**src/rtl/spi_pkg.sv**
```systemverilog
// Shared SPI definitions for the master transmitter and the slave-side receive blocks.
// Mode 0 only: clock idles low, data is sampled on the rising edge.
package spi_pkg;

    localparam logic SPI_CPOL = 1'b0;
    localparam logic SPI_CPHA = 1'b0;

    // Defaults chosen so a 2-flop synchroniser plus 2-cycle debouncer on the slave tracks every edge.
    localparam int SPI_DEFAULT_DATA_WIDTH = 8;
    localparam int SPI_DEFAULT_CLK_DIV    = 4;
    localparam int SPI_DEFAULT_CS_SETUP   = 2;
    localparam int SPI_DEFAULT_CS_HOLD    = 2;

    typedef enum logic [1:0] {
        IDLE  = 2'd0,
        SETUP = 2'd1,
        SHIFT = 2'd2,
        HOLD  = 2'd3
    } spi_state_e;

endpackage

```
**src/rtl/spi_clk_gen.sv**
```systemverilog
// SPI clock divider: spi_clk toggles every CLK_DIV cycles while enabled, and
// rise_stb/fall_stb flag the cycle whose closing edge makes spi_clk rise or fall.
module spi_clk_gen
    import spi_pkg::*;
#(
    parameter int CLK_DIV = SPI_DEFAULT_CLK_DIV
) (
    input  logic clk,
    input  logic rst,
    input  logic en,
    output logic spi_clk,
    output logic rise_stb,
    output logic fall_stb
);

    localparam int              PW         = (CLK_DIV > 1) ? $clog2(CLK_DIV) : 1;
    localparam logic [PW-1:0]   PHASE_LAST = PW'(CLK_DIV - 1);

    logic [PW-1:0] phase;
    logic          phase_end;

    assign phase_end = en && (phase == PHASE_LAST);
    assign rise_stb  = phase_end && (spi_clk == SPI_CPOL);
    assign fall_stb  = phase_end && (spi_clk != SPI_CPOL);

    // Dropping en parks the divider at phase 0 with the clock idle, so no count survives a frame.
    always_ff @(posedge clk or posedge rst) begin
        if (rst) begin
            phase   <= '0;
            spi_clk <= SPI_CPOL;
        end else if (!en) begin
            phase   <= '0;
            spi_clk <= SPI_CPOL;
        end else if (phase_end) begin
            phase   <= '0;
            spi_clk <= ~spi_clk;
        end else begin
            phase <= phase + 1'b1;
        end
    end

endmodule

```
**src/rtl/spi_master_tx.sv**
```systemverilog
// SPI mode-0 master: one accepted word per chip-select frame, MSB first, with the
// MISO word returned on o_rx_data alongside a one-cycle o_done pulse.
module spi_master_tx
    import spi_pkg::*;
#(
    parameter int DATA_WIDTH = SPI_DEFAULT_DATA_WIDTH,
    parameter int CLK_DIV    = SPI_DEFAULT_CLK_DIV,
    parameter int CS_SETUP   = SPI_DEFAULT_CS_SETUP,
    parameter int CS_HOLD    = SPI_DEFAULT_CS_HOLD
) (
    input  logic                  i_clk,
    input  logic                  i_rst,
    input  logic                  i_valid,
    input  logic [DATA_WIDTH-1:0] i_data,
    output logic                  o_ready,
    output logic                  o_busy,
    output logic                  o_done,
    output logic [DATA_WIDTH-1:0] o_rx_data,
    output logic                  spi_clk,
    output logic                  spi_mosi,
    output logic                  spi_cs_n,
    input  logic                  spi_miso,
    output spi_state_e            o_state
);

    // Handshake: a word transfers on the i_clk edge where i_valid && o_ready; o_ready is
    // high only in IDLE, i_valid seen while o_ready is low is dropped, nothing is queued.

    localparam int              BW         = $clog2(DATA_WIDTH + 1);
    localparam logic [BW-1:0]   BIT_LAST   = BW'(DATA_WIDTH - 1);
    localparam logic [7:0]      SETUP_LAST = 8'(CS_SETUP - 1);
    localparam logic [7:0]      HOLD_LAST  = 8'(CS_HOLD - 1);

    spi_state_e            state;
    spi_state_e            next_state;
    logic [7:0]            cs_cnt;
    logic [BW-1:0]         bit_cnt;
    logic [DATA_WIDTH-1:0] tx_shift;
    logic [DATA_WIDTH-1:0] rx_shift;
    logic                  rise_stb;
    logic                  fall_stb;
    logic                  accept;
    logic                  last_bit;
    logic                  frame_end;

    spi_clk_gen #(
        .CLK_DIV (CLK_DIV)
    ) u_clk_gen (
        .clk      (i_clk),
        .rst      (i_rst),
        .en       (state == SHIFT),
        .spi_clk  (spi_clk),
        .rise_stb (rise_stb),
        .fall_stb (fall_stb)
    );

    assign accept    = i_valid && o_ready;
    assign last_bit  = fall_stb && (bit_cnt == BIT_LAST);
    assign frame_end = (state == HOLD) && (cs_cnt == HOLD_LAST);
    assign spi_mosi  = tx_shift[DATA_WIDTH-1];

    always_ff @(posedge i_clk or posedge i_rst) begin
        if (i_rst) begin
            state <= IDLE;
        end else begin
            state <= next_state;
        end
    end

    always_comb begin
        next_state = state;
        case (state)
            IDLE:    if (accept)                 next_state = SETUP;
            SETUP:   if (cs_cnt == SETUP_LAST)   next_state = SHIFT;
            SHIFT:   if (last_bit)               next_state = HOLD;
            HOLD:    if (frame_end)              next_state = IDLE;
            default:                             next_state = IDLE;
        endcase
    end

    always_comb begin
        o_ready = (state == IDLE);
        o_busy  = ~o_ready;
        o_state = state;
    end

    // Setup/hold counter only runs inside SETUP or HOLD and clears on every state change.
    always_ff @(posedge i_clk or posedge i_rst) begin
        if (i_rst) begin
            cs_cnt <= '0;
        end else if ((next_state != state) || !((state == SETUP) || (state == HOLD))) begin
            cs_cnt <= '0;
        end else begin
            cs_cnt <= cs_cnt + 8'd1;
        end
    end

    always_ff @(posedge i_clk or posedge i_rst) begin
        if (i_rst) begin
            bit_cnt <= '0;
        end else if (state != SHIFT) begin
            bit_cnt <= '0;
        end else if (fall_stb) begin
            bit_cnt <= last_bit ? '0 : bit_cnt + 1'b1;
        end
    end

    // MOSI is the top bit of tx_shift; it is left on the LSB after the last fall.
    always_ff @(posedge i_clk or posedge i_rst) begin
        if (i_rst) begin
            tx_shift  <= '0;
            rx_shift  <= '0;
            o_rx_data <= '0;
            spi_cs_n  <= 1'b1;
            o_done    <= 1'b0;
        end else begin
            o_done   <= frame_end;
            spi_cs_n <= (next_state == IDLE);
            if (accept) begin
                tx_shift <= i_data;
                rx_shift <= '0;
            end else if (frame_end) begin
                o_rx_data <= rx_shift;
                tx_shift  <= '0;
            end else if (state == SHIFT) begin
                if (rise_stb) begin
                    rx_shift <= {rx_shift[DATA_WIDTH-2:0], spi_miso};
                end
                if (fall_stb && !last_bit) begin
                    tx_shift <= {tx_shift[DATA_WIDTH-2:0], 1'b0};
                end
            end
        end
    end

endmodule

```
**config.mk**
```make
export PLATFORM = ihp-sg13g2
export DESIGN_NAME = spi_master_tx
export DESIGN_NICKNAME = d
export VERILOG_FILES = /design/src/rtl/spi_pkg.sv /design/src/rtl/spi_clk_gen.sv /design/src/rtl/spi_master_tx.sv
export SDC_FILE = /design/constraint.sdc
export NUM_CORES = 1
export LEC_CHECK = 0
export ABC_AREA = 1
export BUFFER_PORTS_ARGS = -buffer_cell sg13g2_buf_2
export CAP_MARGIN = 0
export CORE_UTILIZATION = 60
export DETAILED_ROUTE_END_ITERATION = 10
export PLACE_DENSITY = 0.85
export SLEW_MARGIN = 25
export SYNTH_ARGS = -nofsm -noshare
export SYNTH_HDL_FRONTEND = slang
export SYNTH_HIERARCHICAL = 1
export SYNTH_SLANG_ARGS = --single-unit
```
**constraint.sdc**
```tcl
create_clock -name i_clk -period 3.89 [get_ports i_clk]
set_input_delay 0.1945 -clock i_clk [delete_from_list [all_inputs] [get_ports i_clk]]
set_output_delay 0.1945 -clock i_clk [all_outputs]
set_load 0.005 [all_outputs]
```
==> run_results.csv <==
group,metric,value,unit
layout,drive_above_1_share,21.84,%
setup_path,required,4.00,ns
logic_synthesis,ys_seq_elements,43,
detailed_routing,drt_first_pass_iters,4,
logic_synthesis,synth_nets,226,
clock_network,cts_buffer_depth,2,
grt,first_global_vias,1551,
grt,grt_pass1_wl,9.302,mm
sta,fmax,620.9,MHz
logic_synthesis,netlist_instances,214,
clock_network,clock_latency,0.22,ns
floorplanning,taps,0,
logic_synthesis,synth_area,3527,um2
pwr,vdd_drop_max,4.282,mV
sta,setup_viol_count_final,0,
sta,worst_pin_slew,0.3982,ns
setup_path,worstPathCellList,"inv_4, nor2_2, inv_2, nor3_1, nand3_1, nand3_1, buf_1, nand2b_1, nand2_1",
logic_synthesis,ys_types,23,
setup_path,critPathMaxStageDelay,0.34,ns
floorplanning,initial_core_util,64.35,%
clock_network,clk_pin_slew,0.04,ns
sta,rsz0062_at_grt,"false",
logic_synthesis,yosysTopAreaCellShare,59.72,%
floorplanning,core_area,5481,um2
floorplanning,die_w,111.7,um
logic_synthesis,yosys_warnings,4,
grt,grt_max_degree,9,
detailed_routing,drc,0,
layout,fin_nets,270,
place,routabilityCongestion,0.4833,
sta,clock_skew,0.003922,ns
place,dp_hpwl,4.201,mm
setup_path,crit_family,"simple AND/OR/NAND/NOR gates",
setup_path,critPathMaxFanout,7,
detailed_routing,drtIter0Drc,100,
floorplanning,dieHeight,111.7,um
worst_hold_path,hold_class,"in -> reg",
grt,grt_overflow_total,0,
clock_network,ctsResizeCount,0,
logic_synthesis,syn_avg_cell_area,16.48,um2
sta,max_slew_margin,84.12,%
detailed_routing,ant_nets,0,
detailed_routing,avgViaCountPerCell,5.613,
sta,worst_slack,2.280,ns
clock_network,cts_sinks,43,
detailed_routing,vias,1465,
detailed_routing,wl_per_cell,20.92,um
place,port_buffers,27,
logic_synthesis,yosys.area.top_type,"dfrbpq_1",
setup_path,cp_slowest_cell,"nand3_1",
clock_network,post-cts-setup-buffer-count,0,
pwr,power_density,200.1,nW/um2
grt,antenna_found_initial,0,
clock_network,cts_tree,"done",
clock_network,root_buffer,"buf_4",
clock_network,cts_hold_repair.buffers,0,
layout,diodes,0,
setup_path,worstSetupPathType,"reg -> reg",
floorplanning,die_area,12470,um2
sta,post-route-min-period,1.610,ns
flow_run,drv_cap,0,
logic_synthesis,synth_area_leaders,"dfrbpq_1 60%, nor2_1 8.2%, nand2_1 6.4%",
clock_network,htree_levels,3,
sta,drv_slew,0,
logic_synthesis,ys_seq_area_share,59.72,%
layout,fillCellCount,260,
sta,drv_fanout,0,
sta,period_share,41.40,%
setup_path,cp_common_cell,"nand3_1",
sta,hold_viol,0,
setup_path,arrival,1.72,ns
layout,final_cell_mix,"43 x dfrbpq_1, 40 x nor2_1, 31 x nand2_1, 28 x inv_1, 27 x buf_2",
sta,final.setup.tns,0,ns
grt,grt_usage,6.728,%
place,dpl_worst_slack,2.325,ns
floorplanning,rows,19,
clock_network,numCtsBuffers,9,
layout,final_common_cell,"dfrbpq_1",
setup_path,cp-start-kind,"flop",
pwr,total_leakage_power,0.1184,uW
layout,synthToLayoutAreaGrowth,11.52,%
detailed_routing,drt_wl_total,5.459,mm
status,run_status,"finished clean",
floorplanning,io_pins,28,
setup_path,path_buf_inv,3,
setup_path,crit_path_end_kind,"flop",
[cells in the mapped netlist, drive strengths merged]
master  number
o21ai       19
nand3        7
nand4        1
buf          5
nor2        45
a21oi        3
a21o         1
mux2         1
nand2b       2
nand3b       1
inv         27
and2         1
nor2b       10
nand2       40
dfrbpq      43
nor3         8
[per-stage QoR]
stage | std cells | hold WS (ns) | cell area (um2) | total power [uW] | util (%)
2_1_floorplan | 214 | 0.2482 | 3527 | 601.8 | -
3_3_place_gp | 247 | 0.2564 | 3776 | 608.3 | 68.88
3_5_place_dp | 247 | 0.2584 | 3776 | 609.3 | 68.88
4_1_cts | 261 | 0.1353 | 3934 | 794.2 | 71.76
5_1_grt | 261 | 0.1476 | 3934 | 813.3 | 71.76
6_report | 261 | 0.1522 | 3934 | 786.9 | 71.76
[power breakdown]
group	switching (uW)	total [uW]	internal (uW)
logic	9.24	14.1	4.84
registers	1.17	588	587
clock network	95.9	185	88.8
[cell type report]
cell class,count,area (um2),share of cell area [%]
timing repair buffer,38,324.8,8.256
clock buffer,9,130.6,3.321
multi-input combinational,139,1187,30.17
clock inverter,5,27.22,0.6919
sequential,43,2107,53.55
inverter,27,157.9,4.013
[worst min-delay path, delay by kind of cell]
family	cells	cell delay [ns]
buffers and inverters	2	0.09
AOI/OAI and AO/OA	1	0.06
[registers in the layout, summed over array words and instances, names as in the netlist]
name and count:
bit_cnt 4, cs_cnt 8, o_done 1, o_rx_data 8
o_state 2, rx_shift 8, spi_cs_n 1, tx_shift 8
u_clk_gen/phase 2, u_clk_gen/spi_clk 1
[metal layers]
| layer | wire length, um | track usage (%) | vias up |
|---|---|---|---|
| Metal3 | 2306 | 10.24 | 27 |
| Metal1 | - | - | 790 |
| Metal5 | 19 | 0 | - |
| Metal4 | 148 | 0 | 2 |
| Metal2 | 2983 | 17.57 | 646 |
[cells by family after synthesis]
group,count (synthesis),share of synthesized area [%]
compound gates,23,6.019
buf+inv,32,6.636
flops,43,59.72
mux,1,0.5144
simple gates,115,27.11
[worst paths after layout]
path                                        startpoint  depth (start not counted)                            to  slack (ns)
worst min-delay path                          spi_miso                          3       rx_shift[0]$_DFFE_PP0P_        0.15
min in group asynchronous                        i_rst                          2  u_clk_gen/phase[1]$_DFF_PP0_        0.22
worst max register to register    o_state[1]$_DFF_PP0_                          9       tx_shift[6]$_DFFE_PP0P_        2.28
max in group asynchronous                        i_rst                          3       tx_shift[3]$_DFFE_PP0P_        3.27
worst max-delay path              o_state[1]$_DFF_PP0_                          9       tx_shift[6]$_DFFE_PP0P_        2.28
worst min register to register  bit_cnt[3]$_DFFE_PP0P_                          2        bit_cnt[3]$_DFFE_PP0P_        0.27
Note: power is estimated with default switching activity, not from simulation.
